Note: the PDK is modified. The flow below ran on ASAP7 with modified .lib files, in which the cells' delays, pin capacitances and power were randomly rescaled. The results are therefore not those of the original ASAP7. The other PDK files (.lef, .gds, wire RC) are unchanged.

$ cat src/rtl/io_fifo_pkg.sv
// io_fifo_pkg: register offsets and STATUS bit positions shared by the
// io_fifo_bridge peripheral and anything that decodes its register window.
package io_fifo_pkg;

    localparam logic [7:0] IOF_STATUS  = 8'h00;
    localparam logic [7:0] IOF_RXDATA  = 8'h04;
    localparam logic [7:0] IOF_TXDATA  = 8'h08;
    localparam logic [7:0] IOF_RXCOUNT = 8'h0C;
    localparam logic [7:0] IOF_TXCOUNT = 8'h10;
    localparam logic [7:0] IOF_CLEAR   = 8'h14;
    localparam logic [7:0] IOF_IRQEN   = 8'h18;

    localparam int ST_TX_NOT_FULL  = 0;
    localparam int ST_RX_NOT_EMPTY = 1;
    localparam int ST_RX_OVERFLOW  = 2;
    localparam int ST_TX_DROP      = 3;

    localparam int CLR_RX_OVERFLOW = 0;
    localparam int CLR_TX_DROP     = 1;

endpackage

$ cat src/rtl/io_fifo_bridge_sync_fifo.sv
// sync_fifo: single-clock FIFO with a combinational head output.
// A pop on an empty FIFO is ignored; a push on a full FIFO only lands when a
// pop happens in the same cycle, so a full FIFO can stream at full rate.
module sync_fifo #(
    parameter int WIDTH = 8,
    parameter int DEPTH = 8
) (
    input  logic                   clk,
    input  logic                   rst,
    input  logic                   push,
    input  logic                   pop,
    input  logic [WIDTH-1:0]       din,
    output logic [WIDTH-1:0]       dout,
    output logic                   full,
    output logic                   empty,
    output logic [$clog2(DEPTH):0] count
);

    localparam int AW = $clog2(DEPTH);
    localparam int CW = AW + 1;

    logic [WIDTH-1:0] mem [DEPTH];
    logic [AW-1:0]    wr_ptr;
    logic [AW-1:0]    rd_ptr;
    logic             do_push;
    logic             do_pop;

    assign full    = (count == CW'(DEPTH));
    assign empty   = (count == '0);
    assign do_pop  = pop && !empty;
    assign do_push = push && (!full || do_pop);
    assign dout    = mem[rd_ptr];

    // Storage, pointers and occupancy; pointers wrap naturally at DEPTH.
    always_ff @(posedge clk) begin
        if (rst) begin
            wr_ptr <= '0;
            rd_ptr <= '0;
            count  <= '0;
            for (int i = 0; i < DEPTH; i++) begin
                mem[i] <= '0;
            end
        end else begin
            if (do_push) begin
                mem[wr_ptr] <= din;
                wr_ptr      <= wr_ptr + 1'b1;
            end
            if (do_pop) begin
                rd_ptr <= rd_ptr + 1'b1;
            end
            case ({do_push, do_pop})
                2'b10:   count <= count + 1'b1;
                2'b01:   count <= count - 1'b1;
                default: count <= count;
            endcase
        end
    end

endmodule

$ cat src/rtl/io_fifo_bridge.sv
// io_fifo_bridge: memory-mapped UART buffering peripheral with an RX FIFO
// (receiver -> CPU) and a TX FIFO (CPU -> transmitter).
// Optional macro IO_FIFO_IRQ_EN adds the IRQEN register at 0x18 and a
// registered irq output.
module io_fifo_bridge
    import io_fifo_pkg::*;
#(
    parameter int DEPTH = 8,
    parameter int CW    = $clog2(DEPTH) + 1
) (
    input  logic        clk,
    input  logic        rst,
    input  logic        en,
    input  logic        we,
    input  logic [7:0]  addr,
    input  logic [31:0] din,
    output logic [31:0] dout,
    input  logic [7:0]  rx_in_data,
    input  logic        rx_in_valid,
    output logic        rx_in_ready,
    output logic [7:0]  tx_out_data,
    output logic        tx_out_valid,
    input  logic        tx_out_ready
`ifdef IO_FIFO_IRQ_EN
    ,
    output logic        irq
`endif
);

    logic          rx_full;
    logic          rx_empty;
    logic [CW-1:0] rx_count;
    logic [7:0]    rx_head;
    logic          tx_full;
    logic          tx_empty;
    logic [CW-1:0] tx_count;

    logic          rx_rd;
    logic          rx_push;
    logic          tx_wr;
    logic          tx_pop;
    logic          clr_wr;
    logic          rx_overflow;
    logic          tx_drop;
    logic          overflow_set;
    logic          drop_set;
    logic [3:0]    status;
    logic [31:0]   rd_data;
    logic          unused_din;

    assign unused_din = ^din[31:8];

    assign rx_rd  = en && !we && (addr == IOF_RXDATA);
    assign tx_wr  = en &&  we && (addr == IOF_TXDATA);
    assign clr_wr = en &&  we && (addr == IOF_CLEAR);

    // A CPU pop of a full RX FIFO frees the slot in the same cycle, so the
    // receiver may hand over a byte then and it lands at the tail.
    assign rx_in_ready  = !rst && (!rx_full || rx_rd);
    assign rx_push      = rx_in_valid && rx_in_ready;
    assign overflow_set = rx_in_valid && !rx_in_ready;

    assign tx_out_valid = !tx_empty;
    assign tx_pop       = tx_out_valid && tx_out_ready;
    assign drop_set     = tx_wr && tx_full && !tx_pop;

    sync_fifo #(.WIDTH(8), .DEPTH(DEPTH)) u_rx_fifo (
        .clk   (clk),
        .rst   (rst),
        .push  (rx_push),
        .pop   (rx_rd),
        .din   (rx_in_data),
        .dout  (rx_head),
        .full  (rx_full),
        .empty (rx_empty),
        .count (rx_count)
    );

    sync_fifo #(.WIDTH(8), .DEPTH(DEPTH)) u_tx_fifo (
        .clk   (clk),
        .rst   (rst),
        .push  (tx_wr),
        .pop   (tx_pop),
        .din   (din[7:0]),
        .dout  (tx_out_data),
        .full  (tx_full),
        .empty (tx_empty),
        .count (tx_count)
    );

    // Sticky error flags; a set in the same cycle as a clear wins.
    always_ff @(posedge clk) begin
        if (rst) begin
            rx_overflow <= 1'b0;
            tx_drop     <= 1'b0;
        end else begin
            rx_overflow <= overflow_set || (rx_overflow && !(clr_wr && din[CLR_RX_OVERFLOW]));
            tx_drop     <= drop_set     || (tx_drop     && !(clr_wr && din[CLR_TX_DROP]));
        end
    end

`ifdef IO_FIFO_IRQ_EN
    logic [1:0] irqen;

    // Interrupt enable register and registered interrupt request.
    always_ff @(posedge clk) begin
        if (rst) begin
            irqen <= 2'b00;
            irq   <= 1'b0;
        end else begin
            if (en && we && (addr == IOF_IRQEN)) begin
                irqen <= din[1:0];
            end
            irq <= |(irqen & {!tx_full, !rx_empty});
        end
    end
`endif

    // Read mux: value seen by the CPU reflects state before the access edge.
    always_comb begin
        status                  = 4'b0000;
        status[ST_TX_NOT_FULL]  = !tx_full;
        status[ST_RX_NOT_EMPTY] = !rx_empty;
        status[ST_RX_OVERFLOW]  = rx_overflow;
        status[ST_TX_DROP]      = tx_drop;
        rd_data                 = 32'h0;
        case (addr)
            IOF_STATUS:  rd_data = {28'h0, status};
            IOF_RXDATA:  rd_data = rx_empty ? 32'h0 : {24'h0, rx_head};
            IOF_RXCOUNT: rd_data = {{(32-CW){1'b0}}, rx_count};
            IOF_TXCOUNT: rd_data = {{(32-CW){1'b0}}, tx_count};
`ifdef IO_FIFO_IRQ_EN
            IOF_IRQEN:   rd_data = {30'h0, irqen};
`endif
            default:     rd_data = 32'h0;
        endcase
    end

    // Registered read data, held between reads.
    always_ff @(posedge clk) begin
        if (rst) begin
            dout <= 32'h0;
        end else if (en && !we) begin
            dout <= rd_data;
        end
    end

endmodule

$ cat config.mk
export PLATFORM = asap7
export DESIGN_NAME = io_fifo_bridge
export DESIGN_NICKNAME = d
export VERILOG_FILES = /design/src/rtl/io_fifo_pkg.sv /design/src/rtl/io_fifo_bridge_sync_fifo.sv /design/src/rtl/io_fifo_bridge.sv
export SDC_FILE = /design/constraint.sdc
export NUM_CORES = 1
export LEC_CHECK = 0
export BC_NLDM_LIB_FILES = /design/modified/asap7sc7p5t_AO_RVT_FF_nldm_211120.lib /design/modified/asap7sc7p5t_INVBUF_RVT_FF_nldm_220122.lib /design/modified/asap7sc7p5t_OA_RVT_FF_nldm_211120.lib /design/modified/asap7sc7p5t_SIMPLE_RVT_FF_nldm_211120.lib /design/modified/asap7sc7p5t_SEQ_RVT_FF_nldm_220123.lib
export BUFFER_PORTS_ARGS = -buffer_cell BUFx4_ASAP7_75t_R
export CAP_MARGIN = 20
export CORE_MARGIN = 0.75
export CORE_UTILIZATION = 60
export CORNER = BC
export DETAILED_ROUTE_END_ITERATION = 16
export HOLD_SLACK_MARGIN = 12.0
export PLACE_DENSITY_LB_ADDON = 0.05
export SYNTH_ARGS = -nofsm -noshare
export SYNTH_HDL_FRONTEND = slang
export SYNTH_HIERARCHICAL = 1
export SYNTH_MINIMUM_KEEP_SIZE = 0
export SYNTH_SLANG_ARGS = --single-unit
export TNS_END_PERCENT = 10
$ cat constraint.sdc
# times in ps, capacitances in fF
create_clock -name clk -period 330 [get_ports clk]
set_input_delay 66 -clock clk [delete_from_list [all_inputs] [get_ports clk]]
set_output_delay 66 -clock clk [all_outputs]
set_load 5 [all_outputs]
$ cat asap7_excerpts/config.mk
# Excerpt of asap7/config.mk
# A value set with ?= is a default, which the design's own settings replace.
export DONT_USE_CELLS          = *x1p*_ASAP7* *xp*_ASAP7*
export DONT_USE_CELLS          += SDF* ICG*
export IO_PLACER_H             ?= M4
export IO_PLACER_V             ?= M5
export MIN_ROUTING_LAYER       ?= M2
export MIN_CLK_ROUTING_LAYER   ?= M4
export MAX_ROUTING_LAYER       ?= M7
$ cat asap7_excerpts/tech.lef
# Excerpt of asap7/lef/asap7_tech_1x_201209.lef
LAYER M2
  TYPE ROUTING ;
  DIRECTION HORIZONTAL ;
  WIDTH 0.018 ;
  PITCH 0.045 0.036 ;
END M2
LAYER M3
  TYPE ROUTING ;
  DIRECTION VERTICAL ;
  PITCH 0.036 ;
  WIDTH 0.018 ;
END M3
LAYER M4
  TYPE ROUTING ;
  DIRECTION HORIZONTAL ;
  PITCH 0.048 ;
  WIDTH 0.024 ;
END M4
LAYER M5
  TYPE ROUTING ;
  DIRECTION VERTICAL ;
  PITCH 0.048 ;
  WIDTH 0.024 ;
END M5
LAYER M6
  TYPE ROUTING ;
  DIRECTION HORIZONTAL ;
  PITCH 0.064 ;
  WIDTH 0.032 ;
END M6
LAYER M7
  TYPE ROUTING ;
  DIRECTION VERTICAL ;
  PITCH 0.064 ;
  WIDTH 0.032 ;
  TYPE ROUTING ;
  DIRECTION VERTICAL ;
END M7
# Excerpt of asap7/lef/asap7sc7p5t_28_R_1x_220121a.lef
SITE asap7sc7p5t
  CLASS CORE ;
  SIZE 0.054 BY 0.270 ;
END asap7sc7p5t
$ cat asap7_excerpts/setRC.tcl
# Excerpt of asap7/setRC.tcl
# Resistance in kohm and capacitance in fF, per um of wire. Final timing uses extracted values instead.
set_layer_rc -layer M2 -resistance 4.62311E-02 -capacitance 1.84542E-01
set_layer_rc -layer M3 -resistance 3.63251E-02 -capacitance 1.53955E-01
set_layer_rc -layer M4 -resistance 2.03083E-02 -capacitance 1.89434E-01
set_layer_rc -layer M5 -resistance 1.93005E-02 -capacitance 1.71593E-01
set_layer_rc -layer M6 -resistance 1.18619E-02 -capacitance 1.76146E-01
set_layer_rc -layer M7 -resistance 1.25311E-02 -capacitance 1.47030E-01
set_wire_rc -signal -resistance 3.23151E-02 -capacitance 1.73323E-01
set_wire_rc -clock -resistance 5.13971E-02 -capacitance 1.44549E-01
$ cat asap7_excerpts/modified/cells.lib
/* Modified .lib (not the original ASAP7 values) */
/* An excerpt, not the whole library; the values are the modified ones that the flow read. It holds,
   for a selection of cell families, the type with the most instances after synthesis (run 1). It
   also covers part of the worst setup path after synthesis (run 1). Some of that path's arcs have
   their delay table, with only the index points near the path's slews and loads. Where several
   tables fit an arc's edges, the slowest sets its delay; tables that set no delay on this path are
   left out. Further tables are examples, with their first few index points only. All files have the
   units and conditions of the first. Everything else is left out. */
/* /design/modified/asap7sc7p5t_AO_RVT_FF_nldm_211120.lib (modified) */
library (asap7sc7p5t_AO_RVT_FF_nldm_211120) {
  delay_model : table_lookup;
  capacitive_load_unit (1,ff);
  leakage_power_unit : "1pW";
  time_unit : "1ps";
  voltage_unit : "1V";
  input_threshold_pct_fall : 50;
  input_threshold_pct_rise : 50;
  nom_voltage : 0.77;
  output_threshold_pct_fall : 50;
  output_threshold_pct_rise : 50;
  slew_lower_threshold_pct_fall : 10;
  slew_lower_threshold_pct_rise : 10;
  slew_upper_threshold_pct_fall : 90;
  slew_upper_threshold_pct_rise : 90;
  lu_table_template (delay_template_7x7_x1) {
    variable_1 : input_net_transition;
    variable_2 : total_output_net_capacitance;
  }
  power_lut_template (power_template_7x7_x1) {
    variable_1 : input_transition_time;
    variable_2 : total_output_net_capacitance;
  }
  cell (AO21x1_ASAP7_75t_R) {
    area : 0.08748;
    leakage_power () {
      value : 75.4539;
    }
    pin (Y) {
      direction : output;
      function : "(A1 * A2) + (B)";
      internal_power () {
        related_pin : "B";
        when : "(!A1 * !A2)";
        rise_power (power_template_7x7_x1) {
          index_1 ("5, 10, 20");
          index_2 ("0.72, 1.44, 2.88");
          values ( \
            "0.0822116, 0.0860792, 0.0894333", \
            "0.0782641, 0.0814466, 0.0849182", \
            "0.0759528, 0.0788377, 0.082504" \
          );
        }
      }
    }
    pin (A1) {
      direction : input;
      capacitance : 0.607608;
      rise_capacitance : 0.607608;
      fall_capacitance : 0.599365;
    }
    pin (A2) {
      direction : input;
      capacitance : 0.62149;
      rise_capacitance : 0.62149;
      fall_capacitance : 0.621321;
    }
    pin (B) {
      direction : input;
      capacitance : 0.621774;
      rise_capacitance : 0.614282;
      fall_capacitance : 0.621774;
    }
  }
  cell (AOI21x1_ASAP7_75t_R) {
    area : 0.11664;
    pin (Y) {
      direction : output;
      function : "(!A1 * !B) + (!A2 * !B)";
      timing () {
        related_pin : "A2";
        timing_sense : negative_unate;
        timing_type : combinational;
        cell_rise (delay_template_7x7_x1) {
          index_1 ("5, 10");
          index_2 ("5.76, 11.52");
          values ( \
            "22.2909, 38.1912", \
            "23.6189, 39.589" \
          );
        }
      }
    }
    pin (A1) {
      direction : input;
      capacitance : 1.21499;
      rise_capacitance : 1.19881;
      fall_capacitance : 1.21499;
    }
    pin (A2) {
      direction : input;
      capacitance : 1.06797;
      rise_capacitance : 1.06706;
      fall_capacitance : 1.06797;
    }
    pin (B) {
      direction : input;
      capacitance : 1.21679;
      rise_capacitance : 1.21679;
      fall_capacitance : 1.21435;
    }
  }
}
/* /design/modified/asap7sc7p5t_INVBUF_RVT_FF_nldm_220122.lib (modified) */
library (asap7sc7p5t_INVBUF_RVT_FF_nldm_211120) {
  lu_table_template (delay_template_7x7_x1) {
    variable_1 : input_net_transition;
    variable_2 : total_output_net_capacitance;
  }
  cell (BUFx2_ASAP7_75t_R) {
    area : 0.0729;
    leakage_power () {
      value : 93.0671;
    }
    pin (Y) {
      direction : output;
      function : "A";
      timing () {
        related_pin : "A";
        timing_sense : positive_unate;
        timing_type : combinational;
        cell_rise (delay_template_7x7_x1) {
          index_1 ("5, 10, 20");
          index_2 ("5.76, 11.52");
          values ( \
            "15.2051, 21.3355", \
            "16.4205, 22.5498", \
            "18.5598, 24.6882" \
          );
        }
      }
    }
    pin (A) {
      direction : input;
      capacitance : 0.582812;
      rise_capacitance : 0.582812;
      fall_capacitance : 0.582473;
    }
  }
  cell (INVx1_ASAP7_75t_R) {
    area : 0.04374;
    leakage_power () {
      value : 29.6807;
    }
    pin (Y) {
      direction : output;
      function : "!A";
      timing () {
        related_pin : "A";
        timing_sense : negative_unate;
        timing_type : combinational;
        cell_fall (delay_template_7x7_x1) {
          index_1 ("5, 10, 20, 40, 80, 160");
          index_2 ("0.72, 1.44");
          values ( \
            "3.80178, 5.16682", \
            "4.78745, 6.42874", \
            "6.02753, 8.22976", \
            "7.57433, 10.5435", \
            "9.40094, 13.3852", \
            "11.3755, 16.69" \
          );
        }
      }
    }
    pin (A) {
      direction : input;
      capacitance : 0.69739;
      rise_capacitance : 0.697352;
      fall_capacitance : 0.69739;
    }
  }
}
/* /design/modified/asap7sc7p5t_OA_RVT_FF_nldm_211120.lib (modified) */
library (asap7sc7p5t_OA_RVT_FF_nldm_211120) {
  lu_table_template (delay_template_7x7_x1) {
    variable_1 : input_net_transition;
    variable_2 : total_output_net_capacitance;
  }
  cell (OA211x2_ASAP7_75t_R) {
    area : 0.11664;
    leakage_power () {
      value : 93.3895;
    }
    pin (Y) {
      direction : output;
      function : "(A1 * B * C) + (A2 * B * C)";
      timing () {
        related_pin : "C";
        timing_sense : positive_unate;
        timing_type : combinational;
        when : "(A1 * A2 * B)";
        cell_fall (delay_template_7x7_x1) {
          index_1 ("5, 10, 20, 40");
          index_2 ("1.44, 2.88");
          values ( \
            "31.4867, 34.8558", \
            "33.2579, 36.6424", \
            "37.0635, 40.4537", \
            "45.2934, 48.6859" \
          );
        }
      }
    }
    pin (A1) {
      direction : input;
      capacitance : 0.606106;
      rise_capacitance : 0.601036;
      fall_capacitance : 0.606106;
    }
    pin (A2) {
      direction : input;
      capacitance : 0.638869;
      rise_capacitance : 0.638475;
      fall_capacitance : 0.638869;
    }
    pin (B) {
      direction : input;
      capacitance : 0.489459;
      rise_capacitance : 0.489459;
      fall_capacitance : 0.481926;
    }
    pin (C) {
      direction : input;
      capacitance : 0.500932;
      rise_capacitance : 0.500932;
      fall_capacitance : 0.491839;
    }
  }
}
/* /design/modified/asap7sc7p5t_SIMPLE_RVT_FF_nldm_211120.lib (modified) */
library (asap7sc7p5t_SIMPLE_RVT_FF_nldm_250407) {
  lu_table_template (delay_template_7x7) {
    variable_1 : input_net_transition;
    variable_2 : total_output_net_capacitance;
  }
  power_lut_template (power_template_7x7) {
    variable_1 : input_transition_time;
    variable_2 : total_output_net_capacitance;
  }
  cell (AND2x4_ASAP7_75t_R) {
    area : 0.1458;
    pin (Y) {
      direction : output;
      function : "(A * B)";
      timing () {
        related_pin : "B";
        timing_sense : positive_unate;
        timing_type : combinational;
        cell_rise (delay_template_7x7) {
          index_1 ("20, 40, 80");
          index_2 ("2.88, 5.76, 11.52");
          values ( \
            "15.3718, 17.5026, 21.1697", \
            "18.2203, 20.3808, 24.1125", \
            "21.9315, 24.1128, 27.8565" \
          );
        }
      }
    }
    pin (A) {
      direction : input;
      capacitance : 1.09444;
      rise_capacitance : 1.09444;
      fall_capacitance : 1.07251;
    }
    pin (B) {
      direction : input;
      capacitance : 1.05468;
      rise_capacitance : 1.05281;
      fall_capacitance : 1.05468;
    }
  }
  cell (AND3x1_ASAP7_75t_R) {
    area : 0.08748;
    cell_leakage_power : 38.6894;
    leakage_power () {
      value : 38.6894;
    }
    pin (Y) {
      direction : output;
      function : "(A * B * C)";
    }
    pin (A) {
      direction : input;
      capacitance : 0.633722;
      rise_capacitance : 0.632849;
      fall_capacitance : 0.633722;
    }
    pin (B) {
      direction : input;
      capacitance : 0.594074;
      rise_capacitance : 0.594074;
      fall_capacitance : 0.583238;
    }
    pin (C) {
      direction : input;
      capacitance : 0.626054;
      rise_capacitance : 0.626054;
      fall_capacitance : 0.614474;
    }
  }
  cell (FAx1_ASAP7_75t_R) {
    area : 0.20412;
    cell_leakage_power : 119.253;
    leakage_power () {
      value : 119.253;
    }
    pin (CON) {
      direction : output;
      function : "(!A * !B) + (!A * !CI) + (!B * !CI)";
      timing () {
        related_pin : "CI";
        timing_sense : negative_unate;
        timing_type : combinational;
        when : "(!A * B)";
        cell_rise (delay_template_7x7) {
          index_1 ("5, 10, 20");
          index_2 ("0.72, 1.44, 2.88, 5.76");
          values ( \
            "12.5316, 16.142, 23.1832, 37.073", \
            "13.8572, 17.491, 24.5828, 38.5168", \
            "16.7232, 20.3407, 27.4398, 41.4247" \
          );
        }
      }
    }
    pin (SN) {
      direction : output;
      function : "(A * B * !CI) + (A * !B * CI) + (!A * B * CI) + (!A * !B * !CI)";
    }
    pin (A) {
      direction : input;
      capacitance : 1.57333;
      rise_capacitance : 1.57333;
      fall_capacitance : 1.57188;
    }
    pin (B) {
      direction : input;
      capacitance : 1.72632;
      rise_capacitance : 1.72381;
      fall_capacitance : 1.72632;
    }
    pin (CI) {
      direction : input;
      capacitance : 1.27149;
      rise_capacitance : 1.26976;
      fall_capacitance : 1.27149;
    }
  }
  cell (NAND2x1_ASAP7_75t_R) {
    area : 0.08748;
    cell_leakage_power : 65.7205;
    leakage_power () {
      value : 65.7205;
    }
    pin (Y) {
      direction : output;
      function : "(!A) + (!B)";
      timing () {
        related_pin : "A";
        timing_sense : negative_unate;
        timing_type : combinational;
        cell_rise (delay_template_7x7) {
          index_1 ("5, 10, 20");
          index_2 ("0.72, 1.44, 2.88");
          values ( \
            "8.22024, 10.3426, 14.4683", \
            "9.95762, 12.0927, 16.2464", \
            "13.032, 15.5724, 19.8898" \
          );
        }
      }
    }
    pin (A) {
      direction : input;
      capacitance : 1.06819;
      rise_capacitance : 1.06819;
      fall_capacitance : 1.03486;
    }
    pin (B) {
      direction : input;
      capacitance : 1.06974;
      rise_capacitance : 1.06815;
      fall_capacitance : 1.06974;
    }
  }
  cell (NOR2x1_ASAP7_75t_R) {
    area : 0.08748;
    cell_leakage_power : 27.9825;
    leakage_power () {
      value : 27.9825;
    }
    pin (Y) {
      direction : output;
      function : "(!A * !B)";
      timing () {
        related_pin : "A";
        timing_sense : negative_unate;
        timing_type : combinational;
        cell_rise (delay_template_7x7) {
          index_1 ("5, 10");
          index_2 ("0.72, 1.44");
          values ( \
            "7.20765, 9.21438", \
            "8.5023, 10.5731" \
          );
        }
      }
      internal_power () {
        related_pin : "B";
        rise_power (power_template_7x7) {
          index_1 ("5, 10");
          index_2 ("0.72, 1.44, 2.88");
          values ( \
            "0.343838, 0.351785, 0.358175", \
            "0.335004, 0.341593, 0.350278" \
          );
        }
      }
    }
    pin (A) {
      direction : input;
      capacitance : 1.00228;
      rise_capacitance : 0.96853;
      fall_capacitance : 1.00228;
    }
    pin (B) {
      direction : input;
      capacitance : 1.01585;
      rise_capacitance : 1.01585;
      fall_capacitance : 1.01405;
    }
  }
  cell (OR3x1_ASAP7_75t_R) {
    area : 0.08748;
    cell_leakage_power : 35.6753;
    leakage_power () {
      value : 35.6753;
    }
    pin (Y) {
      direction : output;
      function : "(A) + (B) + (C)";
    }
    pin (A) {
      direction : input;
      capacitance : 0.594862;
      rise_capacitance : 0.594862;
      fall_capacitance : 0.593745;
    }
    pin (B) {
      direction : input;
      capacitance : 0.558;
      rise_capacitance : 0.547329;
      fall_capacitance : 0.558;
    }
    pin (C) {
      direction : input;
      capacitance : 0.588104;
      rise_capacitance : 0.576178;
      fall_capacitance : 0.588104;
    }
  }
  cell (OR5x1_ASAP7_75t_R) {
    area : 0.11664;
    pin (Y) {
      direction : output;
      function : "(A) + (B) + (C) + (D) + (E)";
      timing () {
        related_pin : "D";
        timing_sense : positive_unate;
        timing_type : combinational;
        cell_fall (delay_template_7x7) {
          index_1 ("10, 20");
          index_2 ("0.72, 1.44, 2.88");
          values ( \
            "23.0031, 25.2903, 28.9938", \
            "24.1935, 26.4806, 30.182" \
          );
        }
      }
    }
    pin (A) {
      direction : input;
      capacitance : 0.516279;
      rise_capacitance : 0.516279;
      fall_capacitance : 0.514547;
    }
    pin (B) {
      direction : input;
      capacitance : 0.475455;
      rise_capacitance : 0.465086;
      fall_capacitance : 0.475455;
    }
    pin (C) {
      direction : input;
      capacitance : 0.473631;
      rise_capacitance : 0.46276;
      fall_capacitance : 0.473631;
    }
    pin (D) {
      direction : input;
      capacitance : 0.474001;
      rise_capacitance : 0.462285;
      fall_capacitance : 0.474001;
    }
    pin (E) {
      direction : input;
      capacitance : 0.511101;
      rise_capacitance : 0.498638;
      fall_capacitance : 0.511101;
    }
  }
  cell (TIELOx1_ASAP7_75t_R) {
    area : 0.04374;
    cell_leakage_power : 1.17726;
    leakage_power () {
      value : 1.17726;
    }
    pin (L) {
      direction : output;
      function : "0";
    }
  }
  cell (XOR2x2_ASAP7_75t_R) {
    area : 0.16038;
    cell_leakage_power : 91.4776;
    leakage_power () {
      value : 91.4776;
    }
    pin (Y) {
      direction : output;
      function : "(A * !B) + (!A * B)";
      timing () {
        related_pin : "A";
        timing_sense : non_unate;
        timing_type : combinational;
        cell_rise (delay_template_7x7) {
          index_1 ("5, 10");
          index_2 ("1.44, 2.88, 5.76");
          values ( \
            "20.6544, 22.966, 26.901", \
            "21.9664, 24.2817, 28.2159" \
          );
        }
      }
    }
    pin (A) {
      direction : input;
      capacitance : 0.796661;
      rise_capacitance : 0.734975;
      fall_capacitance : 0.796661;
    }
    pin (B) {
      direction : input;
      capacitance : 0.865392;
      rise_capacitance : 0.865392;
      fall_capacitance : 0.86016;
    }
  }
}
/* /design/modified/asap7sc7p5t_SEQ_RVT_FF_nldm_220123.lib (modified) */
library (asap7sc7p5t_SEQ_RVT_FF_nldm_220123) {
  lu_table_template (delay_template_7x7) {
    variable_1 : input_net_transition;
    variable_2 : total_output_net_capacitance;
  }
  power_lut_template (passive_power_template_7x1) {
    variable_1 : input_transition_time;
  }
  cell (DFFHQNx1_ASAP7_75t_R) {
    area : 0.2916;
    leakage_power () {
      value : 152.205;
    }
    pin (QN) {
      direction : output;
      function : "IQN";
      timing () {
        related_pin : "CLK";
        timing_sense : non_unate;
        timing_type : rising_edge;
        cell_rise (delay_template_7x7) {
          index_1 ("5, 10");
          index_2 ("0.72, 1.44");
          values ( \
            "27.3415, 30.0398", \
            "28.6155, 31.2816" \
          );
        }
      }
    }
    pin (CLK) {
      direction : input;
      capacitance : 0.579431;
      rise_capacitance : 0.574368;
      fall_capacitance : 0.579431;
      internal_power () {
        when : "(!D * !QN)";
        fall_power (passive_power_template_7x1) {
          index_1 ("5, 10, 20");
          values ( \
            "0.569352, 0.564756, 0.560666" \
          );
        }
      }
    }
    pin (D) {
      direction : input;
      capacitance : 0.689698;
      rise_capacitance : 0.689698;
      fall_capacitance : 0.687374;
    }
    ff (IQN,IQNN) {
      clocked_on : "CLK";
      next_state : "!D";
    }
  }
}
Results with the modified .lib:
## Word-level counts from Yosys, hierarchy flattened

Memory sizes are Yosys's and may differ from the RTL's. A register that Yosys moved wholly into a read port is not among the register bits.
Index checks and enable logic that the tools add are counted.

- Memories: 2
- Bits in writable memories: 128
- Output and inout bits: 42
- Latch bits: 0
- Word-level logic and storage cells: 93
- Bits in read-only memories: 0
- Flip-flop bits (word level): 54
- Bits of input ports: 54

- $add $sub $neg: 8
- Reduce and logical (&&, ||, !) cells: 41
- Multiplexer cells: 22
- Bitwise gates (word level): 0
- Order comparisons: 0
- Shift-type cells: 0
- $mul: 0
- Equal/unequal tests: 11
- Div/mod/pow operators: 0

Memories:

| name | depth | bits a word | read ports | clocked after Yosys merged registers in | wr ports | line | source |
|---|---|---|---|---|---|---|---|
| u_rx_fifo.mem | 8 | 8 | 1 | 1 | 8 | io_fifo_bridge_sync_fifo.sv:22 | `logic [WIDTH-1:0] mem [DEPTH];` |
| u_tx_fifo.mem | 8 | 8 | 1 | 1 | 8 | io_fifo_bridge_sync_fifo.sv:22 |  |

Operators by type and width:

| kind | number |
|---|---|
| $pmux W8 S4 | 1 |
| $mux W8 | 3 |
| $logic_and A1 B1 Y1 | 19 |
| $mux W3 | 6 |
| $eq A8 B4 Y1 const B | 2 |
| $eq A8 B5 Y1 const B | 2 |
| $pmux W4 S2 | 2 |
| $reduce_or A8 Y1 | 2 |
| $add A3 B1 Y3 const B | 4 |
| $logic_not A1 Y1 | 10 |
| $mux W1 | 10 |
| $add A4 B1 Y4 const B | 2 |
| $eq A4 B4 Y1 const B | 2 |
| $eq A8 B3 Y1 const B | 1 |
| $logic_not A4 Y1 | 2 |
| $logic_not A8 Y1 | 1 |
| $sub A4 B1 Y4 const B | 2 |
| $logic_or A1 B1 Y1 | 5 |
| $eq A2 B1 Y1 const B | 2 |
| $eq A2 B2 Y1 const B | 2 |
| $reduce_bool A2 Y1 | 2 |

## Longest topological paths before layout

Gate-level depths: netlist (run 1).

- Depth after elaboration: 12
- Gate-level depth with buffers: 14
- Mapped depth without buffers: 11

## By module

The synthesis (run 1) kept the hierarchy.

By module, submodules not included:

| module | seq. area each (um^2) | times used | cells each | area an instance (um^2) |
|---|---|---|---|---|
| sync_fifo | 22.453 | 2 | 478 | 59.005 |
| io_fifo_bridge | 2.916 | 1 | 117 | 12.306 |

## Worst setup path before layout (run 1)

OpenSTA, ideal clock, no wires.

- Kind: input to register
- From: input port addr[4]
- To: register u_rx_fifo.count[2]
- Arrival time: 317.4 ps
- Setup slack: 6.3 ps
- Buffers on the path: 3
- Cell stages on the path: 14
- Data required time: 323.7 ps
- Setup time: 6.3 ps
- Cell sequence: BUFx6f OR4x1 OR5x1 BUFx6f AOI21x1 AND2x4 BUFx2 OR3x4 INVx1 FAx1 INVx1 OR4x1 OA211x2 AO21x2

- Word-level cells in the longest chain between the ends: 8
- Elaborated cells between the ends (all ways): 12
- Classes of those cells: eq/ne: 3; mux: 1; reduce/logical: 8

RTL lines:

| what | line | source |
|---|---|---|
| from (decl) | io_fifo_bridge.sv:15 | `input logic [7:0] addr,` |
| $eq A8 B3 Y1 * | io_fifo_bridge.sv:53 | `assign rx_rd = en && !we && (addr == IOF_RXDATA);` |
| $logic_and A1 B1 Y1 * | io_fifo_bridge.sv:53 |  |
| $logic_or A1 B1 Y1 * | io_fifo_bridge.sv:59 | `assign rx_in_ready = !rst && (!rx_full \|\| rx_rd);` |
| $logic_and A1 B1 Y1 * | io_fifo_bridge.sv:59 |  |
| net rx_in_ready | io_fifo_bridge.sv:20 | `output logic rx_in_ready,` |
| $logic_and A1 B1 Y1 * | io_fifo_bridge.sv:60 | `assign rx_push = rx_in_valid && rx_in_ready;` |
| net rx_push | io_fifo_bridge.sv:39 | `logic rx_push;` |
| $logic_and A1 B1 Y1 * | io_fifo_bridge_sync_fifo.sv:31 | `assign do_push = push && (!full \|\| do_pop);` |
| $eq A2 B1 Y1 or $eq A2 B2 Y1 (tied branches) | io_fifo_bridge_sync_fifo.sv:51 | `case ({do_push, do_pop})` |
| $pmux W4 S2 or $reduce_bool A2 Y1 (tied branches) | n/a |  |
| to (signal assigned) | io_fifo_bridge_sync_fifo.sv:52 | `2'b10: count <= count + 1'b1;` |
| to (signal assigned) | io_fifo_bridge_sync_fifo.sv:53 | `2'b01: count <= count - 1'b1;` |
| to (signal assigned) | io_fifo_bridge_sync_fifo.sv:54 | `default: count <= count;` |
| to (decl) | io_fifo_bridge_sync_fifo.sv:16 | `output logic [$clog2(DEPTH):0] count` |

The timed path passes the listed nets; every way through them passes the cells marked *.
A chain may end at the register's enable or synchronous reset.

## Use of the excerpt's cells after synthesis (run 1)

Instances and area:

| cell | number | total area (um^2) |
|---|---|---|
| DFFHQNx1 | 164 | 47.822 |
| AO21x1 | 147 | 12.860 |
| NOR2x1 | 129 | 11.285 |
| AND3x1 | 126 | 11.022 |
| INVx1 | 95 | 4.155 |
| BUFx2 | 79 | 5.759 |
| NAND2x1 | 72 | 6.299 |
| OA211x2 | 56 | 6.532 |
| OR3x1 | 17 | 1.487 |
| OR5x1 | 4 | 0.467 |
| AOI21x1 | 3 | 0.350 |
| FAx1 | 2 | 0.408 |
| XOR2x2 | 2 | 0.321 |
| AND2x4 | 1 | 0.146 |
| TIELOx1 | 1 | 0.044 |
| other types (24) | 175 | 21.360 |
| all cells | 1073 | 130.316 |

## Slew, load and delay along the worst setup path after synthesis (run 1)

OpenSTA, ideal clock, no wires.

- Kind: input to register
- Input arrival: 66.0 ps

Arc by arc:

| cell | timing arc | edges | input transition (ps) | output load (fF) | cell delay (ps) | output arrival (ps) |
|---|---|---|---|---|---|---|
| BUFx6f | A->Y | fall->fall | 0.0 | 6.20 | 9.3 | 75.3 |
| OR4x1 | B->Y | fall->fall | 6.8 | 2.27 | 21.4 | 96.7 |
| OR5x1 | D->Y | fall->fall | 12.8 | 1.34 | 25.3 | 122.0 |
| BUFx6f | A->Y | fall->fall | 10.6 | 7.33 | 12.6 | 134.6 |
| AOI21x1 | A2->Y | fall->rise | 7.6 | 6.05 | 23.8 | 158.4 |
| AND2x4 | B->Y | rise->rise | 43.4 | 2.94 | 18.6 | 177.0 |
| BUFx2 | A->Y | rise->rise | 7.9 | 7.08 | 17.3 | 194.3 |
| OR3x4 | B->Y | rise->rise | 18.8 | 2.97 | 14.3 | 208.6 |
| INVx1 | A->Y | rise->fall | 6.5 | 1.27 | 5.2 | 213.8 |
| FAx1 | CI->CON | fall->rise | 6.6 | 2.69 | 22.7 | 236.5 |
| INVx1 | A->Y | rise->fall | 42.6 | 0.56 | 7.0 | 243.5 |
| OR4x1 | C->Y | fall->fall | 9.1 | 2.04 | 22.0 | 265.5 |
| OA211x2 | C->Y | fall->fall | 12.0 | 0.62 | 32.1 | 297.6 |
| AO21x2 | B->Y | fall->fall | 10.7 | 0.69 | 19.8 | 317.4 |

- Arrival time: 317.4 ps
- Data required time: 323.7 ps
- Setup slack: 6.3 ps

Results with the modified .lib:
==> reports/results.txt, run 1 <==
cell count after synthesis: 1073
hold buffers post-CTS: 0
worst reg2reg path startpoint: u_rx_fifo/count[2]
slowest stage cell on the critical path: OA211x2
DR vias/cell: 7.62
vias in the first global route: 8142
crit path cell chain: BUFx3 > INVx1 > OA211x2 > AO21x1 > OA21x2 > BUFx4
register bit total from synthesis: 164
die extent in y: 16.2 µm
cell taking the most area after synthesis: DFFHQNx1
Fmax: 3.19 GHz
syn avg cell area: 0.121 µm²
Worst-path clk slew: 11 ps
worst path required time: 264 ps
Detailed Place HPWL: 1680 µm
post-route design area: 139 µm²
Hold WC Path Type: in -> reg
GRT Util Overall: 11.8%
slowest stage delay, CP: 45 ps
Core Area: 214 µm²
worst skew pair latency: 51 ps
Post-CTS Setup Bufs: 0
DR WL M3: 1330 µm
RSZ-0062 raised after global routing: false
DP Area: 133 µm²
CP Class: reg -> out
Sink Count: 164
arrival time at the worst endpoint: 248 ps
Slew headroom: 46.3%
port bufs: 47
CTS tree: built
die area: 264 µm²
drt drc: 0
VDD IR max: 4.24 mV
M4 routed WL: 174 µm
clk buf depth: 2
Final Critical Period: 314 ps
die width: 16.2 µm
Mapped Area: 130 µm²
# Max-Cap Violations: 0
first-pass GRT wire length: 4020 µm
unique cell type count in the Yosys netlist: 39
Leak Pwr: 82.7 nW
Crit path buffers/inverters: 3
final setup violation count: 0
GPL Wtd Cong: 0.570
row cnt: 54
clock root buffer master: BUFx4
final hold vios: 0
CP top delay family: compound AO/OA/AOI/OAI gates
most common cell after layout, fill and taps aside: DFFHQNx1
M2 wire length: 1020 µm
clk_skew: 6.45 ps
Pins Over Slew Limit: 0
register area share after synthesis: 36.7%
via total after detailed routing: 9142
Area contributors post-synth: DFFHQNx1 37%, AO21x1 9.9%, NOR2x1 8.7%
Nets: 1134
# diodes: 0
fraction of layout cells with a size suffix above 1: 22.5%
setup TNS: 0 ps
worst slew pin tran: 172 ps
H-tree levels: 4
grt ovf: 0
Initial Util: 60.9%
final WL: 2570 µm
Routed WL per cell: 2.14 µm
# IOs: 96
status: finished clean
share of the synthesized area in the top cell type: 36.7%
CP endpoint kind: output port
total CTS buffers: 17
Hold Path Origin: rst
most frequent cells in the layout: 164 x DFFHQNx1, 147 x AO21x1, 129 x NOR2x1
# resized after CTS: 0
synth warn: 34
fin crit share: 95.1%
area delta synth->final: 6.80%
First DRT Iteration DRCs: 283
ANT nets after route: 0
pin count of the biggest net entering global routing: 92
crit path launch type: register
First-pass DRT Iterations: 4
worst-path fanout max: 41
PD cells: 9240 mW/mm²
## per-layer routing
| metal | track usage, % | part of all wire, % |
|---|---|---|
| M7 | 0 | 0 |
| M6 | 0 | 0 |
| M5 | 2.59 | 1.9 |
| M4 | 2.32 | 6.8 |
| M3 | 24.7 | 52 |
| M2 | 27.7 | 40 |
## report_power, final
group	leakage, nW	internal, mW	switching [mW]
clock network	4.63	0.212	0.365
logic	50.8	0.0312	0.0762
registers	27.3	0.594	0.00825
total	82.7	0.837	0.449
## logic make-up (layout without fill, tap and decap cells)
kind of cell               after synthesis  in the layout  share of synthesized area (%)
adders and majority gates                2              2                          0.313
DFF                                    164            164                           36.7
buffers and inverters                  192            187                           9.26
other                                    1             24                         0.0336
AOI/OAI and AO/OA                      283            283                           22.6
xor gates and xnor gates                 2              2                          0.246
and+or+nand+nor                        429            429                           30.9
## per-stage QoR
stage	power, mW	instances	hold WS [ps]	setup WS (ps)	util, %
global placement	0.726	1167	37.8	24.8	61.9
global route	1.32	1199	33.2	13.0	65.0
floorplan	0.708	1096	37.4	6.28	-
finish	1.29	1199	33.3	16.0	65.0
detailed placement	0.727	1167	38.3	23.5	61.9
CTS	1.29	1199	31.0	21.9	65.0
## area by class of cell
type                            instances  area [µm²]
Tie cell                               24        1.05
Fill cell                            1197        75.0
Sequential cell                       164        47.8
Clock inverter                         14        3.13
Timing Repair Buffer                   60        6.05
Clock buffer                           18        3.44
Tap cell                              108        3.15
Multi-Input combinational cell        716        70.4
Inverter                               95        4.16
## path summary, 6_finish.rpt
check                   endpoint  slack [ps]  cells past startpoint
max               tx_out_data[0]          16                      6
min          u_tx_fifo/wr_ptr[0]          33                      2
max reg2reg   u_rx_fifo/count[2]          73                     11
min reg2reg             register          39                      2
## cell usage after synthesis
cell type / count
OR3x1: 17
OR4x2: 2
XOR2x2: 2
AND5x1: 4
INVx1: 95
DFFHQNx1: 164
FAx1: 2
NAND3x1: 2
OAI22x1: 4
NOR3x1: 3
AO31x2: 2
AND5x2: 6
NOR2x1: 129
AND2x2: 14
OR3x2: 2
BUFx3: 8
BUFx6f: 10
AO21x1: 147
AND3x1: 126
AOI211x1: 2
AND4x1: 11
AOI21x1: 3
TIELOx1: 1
AO22x1: 6
AO21x2: 2
NAND2x2: 2
OAI21x1: 20
OR3x4: 4
BUFx2: 79
OA22x2: 2
OR5x1: 4
NAND2x1: 72
AO22x2: 16
OA21x2: 23
OA211x2: 56
AND4x2: 4
OR4x1: 10
OR2x2: 16
AND2x4: 1
## registers in the layout, indices dropped and copies added, names as in the netlist, named ones only
register	cells
u_rx_fifo/mem	64
u_tx_fifo/mem	64
dout	8
u_rx_fifo/count	4
u_tx_fifo/count	4
u_rx_fifo/rd_ptr	3
u_rx_fifo/wr_ptr	3
u_tx_fifo/rd_ptr	3
u_tx_fifo/wr_ptr	3
rx_overflow	1
tx_drop	1
## worst reg2reg max path, stage delays in order (launching register included)
cell and delay, ps:
DFFHQNx1 45, NAND3x1 31, NOR2x1 17, AOI21x1 14
AND2x4 20, OR3x4 16, INVx1 6, FAx1 24
INVx1 7, OR4x1 22, OA211x2 33, AO21x2 20
No activity file was read; power rests on OpenSTA's default activity.
==> inputs of run 2 (changes only) <==
SYNTH_HIERARCHICAL = not set   (was 1)
SYNTH_MINIMUM_KEEP_SIZE = not set   (was 0)
Results with the modified .lib:
==> run 2 against run 1 <==
  * Maximum frequency is 5.1% higher
  * Worst hold slack worse by 0.21 ps
  * Synthesized cell count shrank 8.3%
  * Flip-flop and latch count unchanged
  * Area after synthesis shrank 6.6%
  * Critical path type unchanged
  * Cell count decreased by 7.0%
  * Via count shrank 7.2%
  * Global-route usage down 0.54 points
==> reports/results.txt, run 2 <==
status: finished clean
register area share after synthesis: 39.3% (+2.6 points)
worst-path fanout max: 21 (-49%)
First-pass DRT Iterations: 4 (unchanged)
cell count after synthesis: 984 (-8.3%)
die area: 248 µm² (-6.0%)
clock root buffer master: BUFx4
Slew headroom: 62.0% (+16 points)
row cnt: 52 (-3.7%)
Top Registers: u_rx_fifo.mem x64, u_tx_fifo.mem x64, dout x8
Mapped Area: 122 µm² (-6.6%)
ANT nets after route: 0 (unchanged)
syn avg cell area: 0.124 µm² (+1.8%)
Worst-path clk slew: 12 ps (about the same)
Area contributors post-synth: DFFHQNx1 39%, AO21x1 7.0%, OA211x2 6.3%
GRT Util Overall: 11.3% (-0.54 points)
commonest cells in the synthesized netlist: 164 x DFFHQNx1, 139 x INVx1, 97 x AO21x1
via total after detailed routing: 8488 (-7.2%)
PD cells: 11600 mW/mm² (+25%)
GPL Wtd Cong: 0.554 (-2.8%)
worst slew pin tran: 122 ps (-50.3 ps)
port bufs: 47 (unchanged)
DR vias/cell: 7.61 (-0.16%)
unique cell type count in the Yosys netlist: 31 (-21%)
pin count of the biggest net entering global routing: 97 (+5.4%)
setup TNS: 0 ps (unchanged)
clk_skew: 5.47 ps (-0.981 ps)
fraction of layout cells with a size suffix above 1: 25.7% (+3.2 points)
RSZ-0062 raised after global routing: false
Sink Count: 164 (unchanged)
final WL: 2270 µm (-12%)
First DRT Iteration DRCs: 194 (-31%)
Hold WC Path Type: in -> reg
# resized after CTS: 0 (unchanged)
arrival time at the worst endpoint: 233 ps (-15 ps)
Detailed Place HPWL: 1590 µm (-5.6%)
first-pass GRT wire length: 3660 µm (-8.9%)
Nets: 1055 (-7.0%)
total CTS buffers: 17 (unchanged)
# Max-Cap Violations: 0 (unchanged)
Post-CTS Setup Bufs: 0 (unchanged)
worst path required time: 264 ps (about the same)
Final Critical Period: 299 ps (-15.1 ps)
final setup violation count: 0 (unchanged)
total power: 1.51 mW (+18%)
# diodes: 0 (unchanged)
CP endpoint kind: output port
crit path launch type: register
fin crit share: 90.5% (-4.6 points)
share of the synthesized area in the top cell type: 39.3% (+2.6 points)
die extent in y: 15.7 µm (-3.1%)
worst skew pair latency: 51 ps (about the same)
Main synth FF type: DFFHQNx1
clk buf depth: 2 (unchanged)
Worst Hold Slack: 33.1 ps (-0.214 ps)
Core Area: 199 µm² (-6.9%)
VDD IR max: 4.57 mV (+7.7%)
Routed WL per cell: 2.03 µm (-5.0%)
# IOs: 96 (unchanged)
post-route design area: 130 µm² (-6.2%)
Fmax: 3.35 GHz (+5.1%)
CTS tree: built
H-tree levels: 4 (unchanged)
most frequent cell after synthesis: DFFHQNx1
most frequent cells in the layout: 164 x DFFHQNx1, 139 x INVx1, 97 x AO21x1
Async SR Flop Fraction: 0% (unchanged)
DP Area: 124 µm² (-6.5%)
Pins Over Slew Limit: 0 (unchanged)
cell taking the most area after synthesis: DFFHQNx1
Initial Util: 61.0% (+0.17 points)
CP Class: reg -> out
final hold vios: 0 (unchanged)
drt drc: 0 (unchanged)
vias in the first global route: 7745 (-4.9%)
area delta synth->final: 7.24%
most common cell after layout, fill and taps aside: DFFHQNx1
synth warn: 1 (-97%)
die width: 15.7 µm (-3.1%)
hold buffers post-CTS: 0 (unchanged)
Leak Pwr: 78.0 nW (-5.6%)
grt ovf: 0 (unchanged)
register bit total from synthesis: 164 (unchanged)
run 2: cell families after synthesis:
group	share of synthesized area, %
AO/OA/AOI/OAI	24.1
XOR/XNOR	1.32
adder cells (fa/ha/maj)	0.503
buffers and inverters	11.7
flip-flops	39.3
other	0.0359
AND/OR/NAND/NOR	23.0
run 2: worst paths after layout:
| check | start | endpoint | slack, ps | cells after the start |
|---|---|---|---|---|
| max reg2reg | u_tx_fifo.count[2] | u_tx_fifo.count[3] | 101 | 11 |
| max | register | tx_out_data[0] | 31 | 6 |
| min reg2reg | u_rx_fifo.rd_ptr[1] | register | 39 | 2 |
| min | tx_out_ready | tx_drop | 33 | 3 |
run 2: power breakdown:
part | switching (mW) | internal [mW] | leakage, nW
sequential | 0.0265 | 0.615 | 27.3
clock | 0.348 | 0.224 | 4.75
combinational | 0.186 | 0.113 | 46.0
run 2: final cells by class:
| cell class | instances | area, µm² |
|---|---|---|
| clock buffer | 19 | 3.76 |
| clock inverter | 13 | 2.76 |
| fill | 1051 | 68.9 |
| inverter | 139 | 6.08 |
| multi-input combinational | 588 | 59.5 |
| sequential | 164 | 47.8 |
| tap | 104 | 3.03 |
| tie | 24 | 1.05 |
| timing repair buffer | 64 | 6.46 |
run 2: layer usage:
metal | global-route usage (%) | routed length, µm
M7 | 0 | 0
M6 | 0 | 0
M4 | 3.08 | 216
M3 | 22.4 | 1100
M2 | 27.8 | 925
M5 | 1.70 | 27
run 2: worst max-delay path: stages (launching register included):
cell	delay, ps
DFFHQNx1	52
BUFx3	30
NAND2x1	9
OA211x2	30
AO21x1	20
OA21x2	21
BUFx4	17
run 2: stage by stage:
step | std cells | utilization (%) | setup slack, ps
3_3_place_gp | 1083 | 62.2 | 45.1
3_5_place_dp | 1083 | 62.2 | 42.1
5_1_grt | 1115 | 65.4 | 22.5
4_1_cts | 1115 | 65.4 | 31.0
6_report | 1115 | 65.4 | 31.2
2_1_floorplan | 1007 | - | 72.7
==> inputs of run 3 (changes only) <==
CORE_UTILIZATION = 54   (was 60)
clock period = 265 ps   (was 330 ps; I/O delays follow)
Results with the modified .lib:
==> run 3 against run 2 <==
  * Core utilization fell by 5.7 points
  * Clock power rose by 33%
  * First-iteration DRC count rose by 12%
  * Flip-flop and latch count did not move
  * Critical path depth did not move
  * Worst hold slack got worse by 12 ps
  * Combinational power rose by 32%
  * Cell area rose by 1.6%
  * Count of clock-buffer cells in the layout rose by 1
  * Non-clock buffer count rose by 7
  * Sequential power rose by 24%
  * Critical endpoint is now tx_out_data[1]
  * Highest routed layer unchanged
==> reports/results.txt, run 3 (synthesis results as in run 2) <==
status: finished clean
# Max-Cap Violations: 0 (unchanged)
slowest stage delay, CP: 36 ps (-16 ps)
First-pass DRT Iterations: 4 (unchanged)
most common cell after layout, fill and taps aside: DFFHQNx1
total CTS buffers: 17 (unchanged)
DR vias/cell: 7.39 (-3.0%)
die extent in y: 16.5 µm (+4.9%)
Fmax: 3.82 GHz
post-layout util: 59.7% (-5.7 points)
pin count of the biggest net entering global routing: 61 (-37%)
clk buf depth: 2 (unchanged)
worst-path fanout max: 28 (+33%)
Initial Util: 54.8% (-6.2 points)
Hold Path Origin: rst
H-tree levels: 4 (unchanged)
port bufs: 47 (unchanged)
final hold vios: 0 (unchanged)
die area: 273 µm² (+10%)
Core Area: 222 µm² (+11%)
Final Critical Period: 262 ps
Routed WL per cell: 2.04 µm (+0.46%)
Pins Over Slew Limit: 0 (unchanged)
fraction of layout cells with a size suffix above 1: 26.6% (+0.90 points)
GRT Util Overall: 10.4% (-0.92 points)
worst slew pin tran: 199 ps (+77.0 ps)
Worst-path clk slew: 14 ps (+2 ps)
setup TNS: 0 ps (unchanged)
area delta synth->final: 8.99%
via total after detailed routing: 8333 (-1.8%)
crit path cell chain: BUFx10 > INVx2 > OA211x2 > OR3x1 > OA21x2 > BUFx4
# IOs: 96 (unchanged)
die width: 16.5 µm (+4.9%)
fin crit share: 98.8%
first-pass GRT wire length: 3580 µm (-2.2%)
CP endpoint kind: output port
Nets: 1062 (+0.66%)
Detailed Place HPWL: 1540 µm (-3.2%)
First DRT Iteration DRCs: 217 (+12%)
Slew headroom: 37.9% (-24 points)
slowest stage cell on the critical path: OA211x2
Leak Pwr: 80.9 nW (+3.6%)
clock root buffer master: BUFx4
VDD IR max: 5.88 mV (+29%)
vias in the first global route: 7377 (-4.8%)
Top Registers: u_rx_fifo.mem x64, u_tx_fifo.mem x64, dout x8
Crit path buffers/inverters: 3 (+1)
PD cells: 14700 mW/mm² (+27%)
ANT nets after route: 0 (unchanged)
clk_skew: 4.38 ps (-1.09 ps)
Hold WC Path Type: in -> reg
final setup violation count: 0 (unchanged)
drt drc: 0 (unchanged)
GPL Wtd Cong: 0.544 (-1.8%)
row cnt: 55 (+5.8%)
most frequent cells in the layout: 163 x DFFHQNx1, 136 x INVx1, 97 x AO21x1
CTS tree: built
worst path required time: 212 ps (-52 ps)
# diodes: 0 (unchanged)
worst skew pair latency: 50 ps (about the same)
Sink Count: 164 (unchanged)
crit path launch type: register
setup slack on the worst flop-to-flop path: 49 ps (-52 ps)
hold buffers post-CTS: 0 (unchanged)
worst reg2reg path startpoint: u_tx_fifo.count[2]
grt ovf: 0 (unchanged)
arrival time at the worst endpoint: 209 ps (-24 ps)
CP Class: reg -> out
final WL: 2310 µm (+1.6%)
CP top delay family: compound AO/OA/AOI/OAI gates
[run 3: path summary, 6_finish.rpt]
| path | end | cells past startpoint |
|---|---|---|
| setup / recovery | tx_out_data[1] | 6 |
| setup reg to reg | u_tx_fifo.count[3] | 11 |
| hold / removal | u_tx_fifo.count[3] | 2 |
| hold reg to reg | u_tx_fifo.rd_ptr[0] | 2 |
[run 3: repair_timing]
action | in CTS | in global routing
setup endpoints to repair | 1 | 8
pin swaps | 0 | 4
gates resized for setup | 1 | 9
cloned | 0 | 1
setup buffers | 0 | 0
[run 3: layout make-up]
| type | instances | area (µm²) |
|---|---|---|
| Clock buffer | 20 | 4.08 |
| Clock inverter | 12 | 3.12 |
| Fill cell | 1233 | 89.5 |
| Inverter | 139 | 6.12 |
| Multi-Input combinational cell | 588 | 59.5 |
| Sequential cell | 164 | 47.8 |
| Tap cell | 110 | 3.21 |
| Tie cell | 24 | 1.05 |
| Timing Repair Buffer | 71 | 7.67 |
[run 3: worst reg2reg max path, stage delays in order, from the launching register on]
cell and delay (ps):
DFFHQNx1 42, AND4x1 30, NOR2x1 16, NAND2x1 16
INVx1 8, FAx1 17, FAx1 20, INVx1 8
OR4x1 8, OA21x2 18, XNOR2x2 22, NOR2x1 7
[run 3: report_power, final]
| part | switching (mW) | internal [mW] | total (mW) |
|---|---|---|---|
| logic | 0.243 | 0.152 | 0.396 |
| clock network | 0.454 | 0.306 | 0.760 |
| registers | 0.0275 | 0.765 | 0.793 |
[run 3: layer usage]
layer | global-route usage, % | up-vias | wire length, µm
M1 | - | 3323 | -
M2 | 26.6 | 4612 | 1010
M3 | 19.8 | 358 | 1080
M4 | 2.43 | 40 | 182
M5 | 1.77 | 0 | 30
M6 | 0 | 0 | 0
M7 | 0 | - | 0
[run 3: per-stage QoR]
step | setup slack [ps] | cell area, µm² | power, mW | instances | hold WS, ps
final | 3.27 | 133 | 1.95 | 1128 | 20.7
after global routing | -2.25 | 133 | 2.01 | 1128 | 19.1
after CTS | 0.438 | 132 | 1.95 | 1127 | 19.8
after detailed placement | 12.9 | 125 | 1.20 | 1095 | 39.8
after global placement | 13.0 | 125 | 1.20 | 1095 | 39.1
after floorplan | 20.7 | 123 | 1.14 | 1007 | 38.5
